## src/rtl/io_port_pkg.sv

```systemverilog
// ---------------------------------------------------------------------------
// io_port_pkg
// Shared definitions for the RAT MCU port-mapped I/O controller:
//   - byte_t        : 8-bit port data / port ID type
//   - default IDs   : board peripheral and interrupt-controller port IDs
//   - id_in_range   : membership test for a contiguous ID window
//   - port_ids_ok   : elaboration-time check that the output window, the
//                     input window and the interrupt IDs never collide
// ---------------------------------------------------------------------------
package io_port_pkg;

   typedef logic [7:0] byte_t;

   // Board default port IDs
   localparam byte_t SWITCHES_ID      = 8'h20;
   localparam byte_t LEDS_ID          = 8'h40;
   localparam byte_t SEVSEG_ID        = 8'h81;
   localparam byte_t DEF_INT_MASK_ID  = 8'hF0;
   localparam byte_t DEF_INT_ACK_ID   = 8'hF1;
   localparam byte_t DEF_INT_STAT_ID  = 8'hF2;

   // Number of interrupt sources handled by the controller
   localparam int NUM_IRQ = 8;

   function automatic bit id_in_range(input int id, input int base, input int num);
      return (id >= base) && (id < base + num);
   endfunction

   // True when the two windows fit in the 8-bit ID space, do not overlap,
   // and none of the interrupt-controller IDs lands inside either window.
   function automatic bit port_ids_ok(input int out_base, input int num_out,
                                      input int in_base,  input int num_in,
                                      input int mask_id,  input int ack_id,
                                      input int stat_id);
      bit ok;
      ok = (out_base + num_out <= 256) && (in_base + num_in <= 256);
      if ((out_base < in_base + num_in) && (in_base < out_base + num_out))
         ok = 1'b0;
      if (id_in_range(mask_id, out_base, num_out) || id_in_range(mask_id, in_base, num_in))
         ok = 1'b0;
      if (id_in_range(ack_id, out_base, num_out) || id_in_range(ack_id, in_base, num_in))
         ok = 1'b0;
      if (id_in_range(stat_id, out_base, num_out) || id_in_range(stat_id, in_base, num_in))
         ok = 1'b0;
      if ((mask_id == ack_id) || (mask_id == stat_id) || (ack_id == stat_id))
         ok = 1'b0;
      return ok;
   endfunction

endpackage

```

## src/rtl/io_sync_edge.sv

```systemverilog
// ---------------------------------------------------------------------------
// io_sync_edge
// Two-flop synchroniser followed by a previous-sample flop, producing a
// one-cycle rising-edge pulse per bit. The pulse is formed only from flop
// outputs, so it is glitch-free.
//
// Edges are suppressed until the synchroniser holds post-reset samples:
// a source that is already high when reset releases must not look like a
// fresh edge. While not yet primed, the previous-sample flop tracks the
// first synchroniser stage, so that when primed goes high sync and prev
// already agree.
//
// Ports:
//   i_clk    in   clock
//   i_rst    in   asynchronous active-high reset
//   i_async  in   WIDTH asynchronous inputs
//   o_edge   out  WIDTH one-cycle rising-edge pulses
// ---------------------------------------------------------------------------
module io_sync_edge
   import io_port_pkg::*;
#(
   parameter int WIDTH = 8
) (
   input  logic             i_clk,
   input  logic             i_rst,
   input  logic [WIDTH-1:0] i_async,
   output logic [WIDTH-1:0] o_edge
);

   logic [WIDTH-1:0] r_meta;
   logic [WIDTH-1:0] r_sync;
   logic [WIDTH-1:0] r_prev;
   logic             r_warm;
   logic             r_primed;

   always_ff @(posedge i_clk or posedge i_rst) begin
      if (i_rst) begin
         r_meta   <= '0;
         r_sync   <= '0;
         r_prev   <= '0;
         r_warm   <= 1'b0;
         r_primed <= 1'b0;
      end else begin
         r_meta   <= i_async;
         r_sync   <= r_meta;
         r_warm   <= 1'b1;
         r_primed <= r_warm;
         // Before priming, run prev one stage ahead so it matches sync
         // on the first primed cycle.
         r_prev   <= r_primed ? r_sync : r_meta;
      end
   end

   assign o_edge = r_sync & ~r_prev & {WIDTH{r_primed}};

endmodule

```

## src/rtl/io_port_ctrl.sv

```systemverilog
// ---------------------------------------------------------------------------
// io_port_ctrl
// Port-mapped I/O controller between the RAT MCU port bus and board
// peripherals: NUM_OUT output registers, NUM_IN synchronised input ports
// and an 8-source edge-triggered interrupt controller.
//
// Build option:
//   IO_PORT_CTRL_READBACK_EN  when defined, reads of the output window return
//                             the stored register; otherwise they return 0
//                             and no readback mux exists.
//
// Ports:
//   i_clk       in   clock, all state on the rising edge
//   i_rst       in   asynchronous active-high reset
//   i_port_id   in   8   MCU port address
//   i_out_port  in   8   MCU write data
//   i_io_strb   in   1   MCU write strobe
//   o_in_port   out  8   read data, combinational from i_port_id
//   i_in_data   in   8*NUM_IN  async inputs, port j at [8j+7:8j]
//   o_out_data  out  8*NUM_OUT output registers, same packing
//   i_int_src   in   8   async interrupt sources, rising-edge sensitive
//   o_int_r     out  1   registered interrupt request
// ---------------------------------------------------------------------------
module io_port_ctrl
   import io_port_pkg::*;
#(
   parameter int    NUM_OUT     = 4,
   parameter int    NUM_IN      = 2,
   parameter byte_t OUT_BASE_ID = LEDS_ID,
   parameter byte_t IN_BASE_ID  = SWITCHES_ID,
   parameter byte_t INT_MASK_ID = DEF_INT_MASK_ID,
   parameter byte_t INT_ACK_ID  = DEF_INT_ACK_ID,
   parameter byte_t INT_STAT_ID = DEF_INT_STAT_ID
) (
   input  logic                 i_clk,
   input  logic                 i_rst,
   input  logic [7:0]           i_port_id,
   input  logic [7:0]           i_out_port,
   input  logic                 i_io_strb,
   output logic [7:0]           o_in_port,
   input  logic [8*NUM_IN-1:0]  i_in_data,
   output logic [8*NUM_OUT-1:0] o_out_data,
   input  logic [7:0]           i_int_src,
   output logic                 o_int_r
);

   // ---------------------------------------------------------------- checks
   if ((NUM_OUT < 1) || (NUM_OUT > 8) || (NUM_IN < 1) || (NUM_IN > 8)) begin : g_bad_num
      $error("io_port_ctrl: NUM_OUT and NUM_IN must be 1..8");
   end

   if (!port_ids_ok(int'(OUT_BASE_ID), NUM_OUT, int'(IN_BASE_ID), NUM_IN,
                    int'(INT_MASK_ID), int'(INT_ACK_ID), int'(INT_STAT_ID))) begin : g_bad_ids
      $error("io_port_ctrl: port ID windows overlap or contain interrupt IDs");
   end

   // --------------------------------------------------------------- decode
   logic [NUM_OUT-1:0] w_out_sel;
   logic [NUM_IN-1:0]  w_in_sel;
   logic               w_mask_wr;
   logic               w_ack_wr;

   for (genvar gk = 0; gk < NUM_OUT; gk++) begin : g_out_sel
      assign w_out_sel[gk] = (i_port_id == 8'(int'(OUT_BASE_ID) + gk));
   end

   for (genvar gj = 0; gj < NUM_IN; gj++) begin : g_in_sel
      assign w_in_sel[gj] = (i_port_id == 8'(int'(IN_BASE_ID) + gj));
   end

   assign w_mask_wr = i_io_strb && (i_port_id == INT_MASK_ID);
   assign w_ack_wr  = i_io_strb && (i_port_id == INT_ACK_ID);

   // ------------------------------------------------------ output registers
   logic [NUM_OUT-1:0][7:0] r_out;

   always_ff @(posedge i_clk or posedge i_rst) begin
      if (i_rst) begin
         r_out <= '0;
      end else if (i_io_strb) begin
         for (int k = 0; k < NUM_OUT; k++) begin
            if (w_out_sel[k]) r_out[k] <= i_out_port;
         end
      end
   end

   assign o_out_data = r_out;

   // ---------------------------------------------------- input synchroniser
   logic [NUM_IN-1:0][7:0] r_in_meta;
   logic [NUM_IN-1:0][7:0] r_in_sync;

   always_ff @(posedge i_clk or posedge i_rst) begin
      if (i_rst) begin
         r_in_meta <= '0;
         r_in_sync <= '0;
      end else begin
         r_in_meta <= i_in_data;
         r_in_sync <= r_in_meta;
      end
   end

   // ------------------------------------------------- interrupt controller
   logic [NUM_IRQ-1:0] w_int_edge;
   logic [NUM_IRQ-1:0] r_mask;
   logic [NUM_IRQ-1:0] r_pend;
   logic [NUM_IRQ-1:0] w_pend_kept;
   logic               r_int;

   io_sync_edge #(
      .WIDTH (NUM_IRQ)
   ) u_int_sync (
      .i_clk   (i_clk),
      .i_rst   (i_rst),
      .i_async (i_int_src),
      .o_edge  (w_int_edge)
   );

   // Ack clears first, then new edges are OR'd in, so a same-cycle set wins.
   assign w_pend_kept = w_ack_wr ? (r_pend & ~i_out_port) : r_pend;

   always_ff @(posedge i_clk or posedge i_rst) begin
      if (i_rst) begin
         r_mask <= '0;
         r_pend <= '0;
         r_int  <= 1'b0;
      end else begin
         if (w_mask_wr) r_mask <= i_out_port;
         r_pend <= w_pend_kept | w_int_edge;
         r_int  <= |(r_pend & r_mask);
      end
   end

   assign o_int_r = r_int;

   // -------------------------------------------------------------- read mux
   logic [7:0] w_rd;

   always_comb begin
      w_rd = 8'h00;
      for (int j = 0; j < NUM_IN; j++) begin
         if (w_in_sel[j]) w_rd = r_in_sync[j];
      end
`ifdef IO_PORT_CTRL_READBACK_EN
      for (int k = 0; k < NUM_OUT; k++) begin
         if (w_out_sel[k]) w_rd = r_out[k];
      end
`endif
      if (i_port_id == INT_MASK_ID) w_rd = r_mask;
      if (i_port_id == INT_STAT_ID) w_rd = r_pend;
   end

   assign o_in_port = w_rd;

endmodule

```

## config.mk

```make
export PLATFORM = ihp-sg13g2
export DESIGN_NAME = io_port_ctrl
export DESIGN_NICKNAME = d
export VERILOG_FILES = /design/src/rtl/io_port_pkg.sv /design/src/rtl/io_sync_edge.sv /design/src/rtl/io_port_ctrl.sv
export SDC_FILE = /design/constraint.sdc
export NUM_CORES = 1
export LEC_CHECK = 0
export BUFFER_PORTS_ARGS = -buffer_cell sg13g2_buf_2
export CORE_ASPECT_RATIO = 0.9
export CORE_MARGIN = 25
export CORE_UTILIZATION = 45
export DETAILED_ROUTE_END_ITERATION = 8
export PLACE_DENSITY = 0.8
export SLEW_MARGIN = 20
export SYNTH_ARGS = -nofsm -noshare
export SYNTH_HDL_FRONTEND = slang
export SYNTH_SLANG_ARGS = --single-unit
```

## constraint.sdc

```tcl
create_clock -name i_clk -period 2.4 [get_ports i_clk]
set_input_delay 0.48 -clock i_clk [delete_from_list [all_inputs] [get_ports i_clk]]
set_output_delay 0.48 -clock i_clk [all_outputs]
set_load 0.01 [all_outputs]
```

Word-level counts from Yosys, hierarchy flattened --
Cells that the tools add are included. Widths: inputs -> output; s select.
Word-level totals: input bits 43, register bits after elaboration 107
Cells by class: reductions and logical operators 7, muxes and demuxes 6, equal/unequal tests 9, bitwise logic cells 7
Operators by type and width (number):
- $mux 8 | 6
- $and 8x8->8 | 4
- $eq 8x7->1 const B | 4
- $eq 8x8->1 const B | 3
- $eq 8x6->1 const B | 2
- $not 8->8 | 2
- $or 8x8->8 | 1
- $reduce_and 2->1 | 4
- $reduce_or 8->1 | 1
- $logic_and 1x1->1 | 2

Longest topological paths before layout --
Gate-level depths: netlist of the first run.
depth after elaboration 5, mapped depth 5

Modules after synthesis --
Synthesis of the first run repeated with hierarchy kept, for this count alone.
Second synthesis, totals: cell total of the unflattened synthesis 264, area, all modules 7120.8 µm²
Modules (own cells, without submodules):
- io_port_ctrl | times used 1, area each 5542.3 µm², cells each 203
- io_sync_edge | times used 1, area each 1578.5 µm², cells each 61

Worst setup path before layout of the first run --
No wires, ideal clock.
kind input to output, start input port i_port_id[2], end output port o_in_port[2], required time 1.920 ns, cell stages on the path 5, setup slack 0.705 ns, arrival time 1.215 ns, buffers on the path 1, cell sequence or2_2 buf_2 nor4_1 a22oi_1 o21ai_1
On the way: word-level cells in the longest chain between the ends 5
Ends and longest elaborated chain:
- from (decl) | RTL line io_port_ctrl.sv:37 | input logic [7:0] i_port_id,
- $eq 8x6->1 | RTL line io_port_ctrl.sv:68 | assign w_in_sel[gj] = (i_port_id == 8'(int'(IN_BASE_ID) + gj));
- $mux 8 (2 in a row) | RTL line io_port_ctrl.sv:142 | if (w_in_sel[j]) w_rd = r_in_sync[j];
- $mux 8 | RTL line io_port_ctrl.sv:149 | if (i_port_id == INT_MASK_ID) w_rd = r_mask;
- $mux 8 * | RTL line io_port_ctrl.sv:150 | if (i_port_id == INT_STAT_ID) w_rd = r_pend;
- to (decl) | RTL line io_port_ctrl.sv:40 | output logic [7:0] o_in_port,
Every way passes the cells marked *; elsewhere a longest branch is shown, timed or not.

Worst setup path after layout of the first run --
Same ends and word-level chain as after synthesis.

==> results of run 1 <==
area by class of cell:
| type | count | share of cell area (%) |
|---|---|---|
| Sequential cell | 107 | 63.5 |
| Multi-Input combinational cell | 128 | 19.2 |
| Timing Repair Buffer | 104 | 11.0 |
| Clock buffer | 17 | 4.75 |
| Inverter | 18 | 1.21 |
| Clock inverter | 5 | 0.330 |
| Tie cell | 1 | 0.0879 |
flip-flops by register name, indices dropped and copies added (netlist names):
signal,flops
r_in_sync,16
u_int_sync.r_warm,1
r_pend,8
o_int_r,1
u_int_sync.r_meta,8
u_int_sync.r_primed,1
u_int_sync.r_sync,8
o_out_data,32
r_in_meta,16
u_int_sync.r_prev,8
r_mask,8
worst max-delay path by stage:
stage	start	endpoint	cells after the start
floorplan	i_port_id[2]	o_in_port[2]	5
CTS	i_port_id[2]	o_in_port[4]	6
detailed placement	i_port_id[2]	o_in_port[4]	6
global route	i_port_id[7]	o_in_port[4]	6
global placement	i_port_id[2]	o_in_port[2]	6
finish	i_port_id[2]	o_in_port[2]	6
metal layers:
metal	part of all wire, %	global-route usage, %	up-vias
Metal5	0	0	-
Metal4	4.2	0	0
Metal3	47	9.32	69
Metal2	49	13.5	1088
Metal1	-	-	1234
worst max-delay path: stages:
cell and delay, ns:
buf_2 0.07, or2_2 0.17, nor4_1 0.41, a22oi_1 0.16, o21ai_1 0.06, buf_2 0.11
cell families after synthesis:
| kind of cell | after synthesis | synth area share, % |
|---|---|---|
| other | 1 | 0.104 |
| buffers and inverters | 22 | 1.85 |
| DFF | 107 | 75.3 |
| AOI/OAI and AO/OA | 48 | 6.77 |
| and+or+nand+nor | 40 | 5.55 |
| muxes | 40 | 10.4 |
Yosys cell counts (2+ instances only):
cell type,number,share of area [%]
nor3_1,2,0.26
and4_1,2,0.42
nor2_1,4,0.42
nand2_1,12,1.3
nand2b_1,3,0.39
or2_1,2,0.26
mux2_1,40,10
o21ai_1,28,3.6
inv_1,18,1.4
dfrbpq_1,107,75
nand2_2,2,0.31
buf_1,3,0.31
nand4_1,5,0.78
nor3_2,2,0.47
nor2_2,2,0.31
a22oi_1,20,3.1
power breakdown:
group / switching (mW) / internal [mW]
Clock: 0.405 / 0.510
Combinational: 0.0736 / 0.0610
Sequential: 0.0224 / 2.46
Total: 0.500 / 3.03
==> out/metrics.cfg, run 1 <==
[status]
status = finished, violations left
violations = fanout limit

[finish]
drive_above_1_share_pct = 28.7
layout_commonest_cell = dfrbpq_1
area_growth_pct = 18.6
nFillCells = 733
multiInputGateArea_mm2 = 0.00158
antenna_cells = 0
layout.cells.non_filler = 380
final_cell_mix = 107 x dfrbpq_1, 83 x buf_2, 40 x mux2_1, 28 x o21ai_1, 22 x inv_1
final_util_pct = 55.8
design_area_mm2 = 0.00826
register_area_mm2 = 0.00524
final_nets = 420

[die]
tap-cell-count = 0
dieArea_mm2 = 0.0304
fp.dieW_um = 181
die_h_um = 168
rows = 30
ios = 84
coreArea_mm2 = 0.0148
start_util_pct = 47.0

[setup_path]
critPathKind = input pin to output port
reg2reg_to = r_pend[4]
regToRegSetupSlack_ns = 1.50
cp-start-kind = input pin
arrival_ns = 1.46
required_ns = 1.92
reg2reg_depth = 4
crit_fanout = 5
cp-end-kind = output port
r2r_start = u_int_sync.r_primed

[timing]
fmax_mhz = 516
hold_viol_final = 0
drv_fanout = 1
fin_crit_sh_pct = 80.8
finalMaxSlewViolations = 0
tightest_slew_ns = 0.447
finalSetupViolCount = 0
finClkSkew_ns = 0.0128
hold_slack_ns = 0.194
fin_ws_ns = 0.461
rsz0062_at_grt = no
fin_crit_ns = 1.94
tns_ns = 0
slew_headroom_pct = 82.2

[global_route]
antenna_found_initial = 0
grt_first_pass_wirelength_mm = 18.5
grt_pass1_vias = 2507
gr-total-overflow = 0
grt_max_degree = 17
groute.usage.overall_pct = 5.59

[detailed_routing]
wl_metal3_mm = 5.72
wire_per_inst_um = 32.2
wl_metal2_mm = 6.01
vias = 2391
drt_iter0_markers = 132
wl_mm = 12.2
ant_nets = 0
dr_wl_metal4_um = 510
drtPass1Iterations = 4
drcViolationCount = 0
vias_per_cell = 6.29

[power_and_ir_drop]
power.total_mw = 3.53
p_leak_nw = 469
p_per_area_mw_per_mm2 = 428
vdd_drop_max_mv = 4.61

[cts]
clock_latency_ns = 0.34
numCtsBuffers = 17
root_buffer = buf_4
cts_setup_buffers = 0
tritoncts = done
hold_buffers = 0
h-tree-depth = 4
clk_path_buf_depth = 2
cts_sinks = 107
cts_resized = 0
cts.clk_slew.worst_paths_ns = 0.04

[min_path]
hold_depth = 0
min_path_type = register to register
hold_end = r_in_sync[8]
min_from = r_in_meta[8]

[synth]
synth_nets = 301
ys_ff_latch = 107
ys_warn_count = 1
netlist_instances = 258
syn-cell-area_mm2 = 0.00696
ys_types = 22
seq_area_frac_synth_pct = 75.3
yosys_most_used_dff = dfrbpq_1
syn_avg_cell_area_um2 = 27.0

[place]
dp_slack_ns = 0.463
io_buffers = 83
routabilityCongestion = 0.518
placed_cells = 358
post_dp_cell_area_mm2 = 0.00784
hpwl_mm = 9.58

[job]
drv_cap = 0

No activity file was read; power rests on OpenSTA's default activity.
==> run 2, diff against run 1 <==
Settings changed: ABC_AREA set to 1, PLACE_DENSITY 0.8 to 0.76.
Clock period 2.4 ns to 1.8 ns, I/O delays scaled along.
==> run 2 against run 1 <==
The run still ends with fanout limit unresolved. Cell count is 34% higher. Flip-flop and latch count stayed put. Clock power is 32% higher. Critical endpoint is now o_in_port[6]. Setup slack worse by 0.23 ns. Die area is 5.4% higher. Largest cell class unchanged. Synthesized cell count is 47% higher. Sequential power is 33% higher. Largest power group unchanged.
==> out/metrics.cfg, run 2 <==
[timing]
fin_crit_sh_pct = 87.2
finClkSkew_ns = 0.00836  ; -0.00444 ns
tns_ns = 0  ; unchanged
fin_ws_ns = 0.230  ; -0.232 ns
drv_fanout = 1  ; unchanged
finalMaxSlewViolations = 0  ; unchanged
finalSetupViolCount = 0  ; unchanged
fmax_mhz = 637
fin_crit_ns = 1.57
tightest_slew_ns = 0.222  ; -0.224 ns
slew_headroom_pct = 91.1  ; +9.0 points
hold_viol_final = 0  ; unchanged
rsz0062_at_grt = no

[die]
ios = 84  ; unchanged
die_h_um = 172  ; +2.6%
start_util_pct = 47.2  ; +0.20 points
fp.dieW_um = 186  ; +2.7%
rows = 31  ; +3.3%
coreArea_mm2 = 0.0159  ; +7.1%
tap-cell-count = 0  ; unchanged
dieArea_mm2 = 0.0321  ; +5.4%

[place]
dp_slack_ns = 0.224  ; -0.239 ns
post_dp_cell_area_mm2 = 0.00840  ; +7.2%
io_buffers = 83  ; unchanged
hpwl_mm = 10.7  ; +12%
placed_cells = 488  ; +36%
routabilityCongestion = 0.552  ; +6.4%

[finish]
final_util_pct = 55.6  ; -0.16 points
antenna_cells = 0  ; unchanged
nFillCells = 840  ; +15%
final_nets = 550  ; +31%
drive_above_1_share_pct = 22.7  ; -5.9 points
final_cell_mix = 107 x dfrbpq_1, 85 x buf_2, 73 x nand2_1, 53 x inv_1, 43 x o21ai_1
layout.cells.non_filler = 510  ; +34%
design_area_mm2 = 0.00882  ; +6.8%
area_growth_pct = 17.8
layout_commonest_cell = dfrbpq_1
largest_reg_flops = 32  ; unchanged

[cts]
h-tree-depth = 4  ; unchanged
cts_sinks = 107  ; unchanged
cts_setup_buffers = 0  ; unchanged
root_buffer = buf_4
hold_buffers = 0  ; unchanged
clock_latency_ns = 0.34  ; about the same
clk_path_buf_depth = 2  ; unchanged
cts.clk_slew.worst_paths_ns = 0.04  ; about the same
numCtsBuffers = 17  ; unchanged
tritoncts = done
cts_resized = 0  ; unchanged

[setup_path]
cpMostUsedCell = buf_2
critPathKind = input pin to output port
cpPeakStageDelay_ns = 0.17  ; -0.24 ns
path_buf_inv = 3  ; +1
setup.worst_path.start = i_port_id[2]
arrival_ns = 1.21  ; -0.25 ns
crit_chain = buf_2 > nor2_2 > nand3_1 > buf_1 > nor3_1 > nor2_1 > nand2_1 > buf_2
cp-end-kind = output port
required_ns = 1.44  ; -0.48 ns
crit_fanout = 8  ; +3
critPathTopFamily = simple AND/OR/NAND/NOR gates
r2r_start = u_int_sync.r_primed
cp-start-kind = input pin
cp_slowest_cell = nand3_1

[detailed_routing]
drt_iter0_markers = 177  ; +34%
ant_nets = 0  ; unchanged
drcViolationCount = 0  ; unchanged
vias_per_cell = 5.51  ; -12%
wl_mm = 13.3  ; +8.8%
vias = 2810  ; +18%
wire_per_inst_um = 26.1  ; -19%
drtPass1Iterations = 4  ; unchanged

[status]
violations = fanout limit
status = finished, violations left

[power_and_ir_drop]
p_leak_nw = 494  ; +5.2%
p_per_area_mw_per_mm2 = 534  ; +25%
vdd_drop_max_mv = 5.39  ; +17%

[min_path]
min_from = i_in_data[9]
min_path_type = input pin to register

[synth]
seq_area_frac_synth_pct = 70.0  ; -5.3 points
yosys_most_used_dff = dfrbpq_1
yosysTopAreaCellShare_pct = 70.0  ; -5.3 points
netlist_instances = 378  ; +47%
syn-cell-area_mm2 = 0.00749  ; +7.6%
syn_avg_cell_area_um2 = 19.8  ; -27%
synth_top_cell_by_area = dfrbpq_1
ys_ff_latch = 107  ; unchanged
ys_types = 21  ; -4.5%
yosysMostFrequentCell = dfrbpq_1
ys_top_cells_by_count = 107 x dfrbpq_1, 73 x nand2_1, 49 x inv_1
synth_nets = 421  ; +40%
synthTopCellsByArea = dfrbpq_1 70%, nand2_1 7.1%, o21ai_1 5.2%
ys_warn_count = 1  ; unchanged

[global_route]
grt_max_degree = 17  ; unchanged
gr-total-overflow = 0  ; unchanged
grt_first_pass_wirelength_mm = 20.1  ; +8.4%
grt_pass1_vias = 2995  ; +19%
groute.usage.overall_pct = 5.75  ; +0.16 points
antenna_found_initial = 0  ; unchanged

[job]
drv_cap = 0  ; unchanged

## run 2: metal layers
| layer | vias to the layer above | GRT usage, % | part of all wire, % | wire [um] |
|---|---|---|---|---|
| Metal4 | 0 | 0.200 | 2.0 | 265 |
| Metal5 | - | 0 | 0 | 0 |
| Metal3 | 36 | 9.62 | 46 | 6150 |
| Metal2 | 1222 | 13.6 | 52 | 6910 |
| Metal1 | 1552 | - | - | - |
## run 2: where the power goes
| part | switching (mW) | internal [mW] | total [mW] |
|---|---|---|---|
| Clock | 0.531 | 0.679 | 1.21 |
| Combinational | 0.113 | 0.0844 | 0.198 |
| Sequential | 0.0285 | 3.28 | 3.31 |
| Total | 0.673 | 4.04 | 4.71 |
## run 2: through the flow
stage	hold WS (ns)	power, mW
CTS	0.0890	4.75
finish	0.108	4.71
floorplan	0.184	3.43
global placement	0.184	3.53
detailed placement	0.184	3.54
global route	0.0533	4.86
## run 2: cells by family after synthesis
logic type | Yosys count | synth area share (%)
simple gates | 156 | 17.4
flops | 107 | 70.0
other cells | 1 | 0.0969
buf+inv | 63 | 5.47
mux | 6 | 1.45
compound gates | 45 | 5.60
## run 2: layout make-up
cell class	instances	area, um2	share of cell area [%]
Sequential cell	107	5240	59.4
Multi-Input combinational cell	207	1830	20.8
Timing Repair Buffer	123	1050	11.9
Clock buffer	17	392	4.44
Inverter	50	276	3.13
Clock inverter	5	27.2	0.309
Tie cell	1	7.26	0.0823
## run 2: path summary, 6_finish.rpt
path	end	slack (ns)	cells past startpoint
min reg2reg	r_in_sync[2]	0.19	0
min in group asynchronous	r_in_sync[13]	0.29	2
max in group asynchronous	o_out_data[22]	1.02	4
max	o_in_port[6]	0.23	8
min	r_in_meta[9]	0.11	1
max reg2reg	r_pend[0]	1.07	4
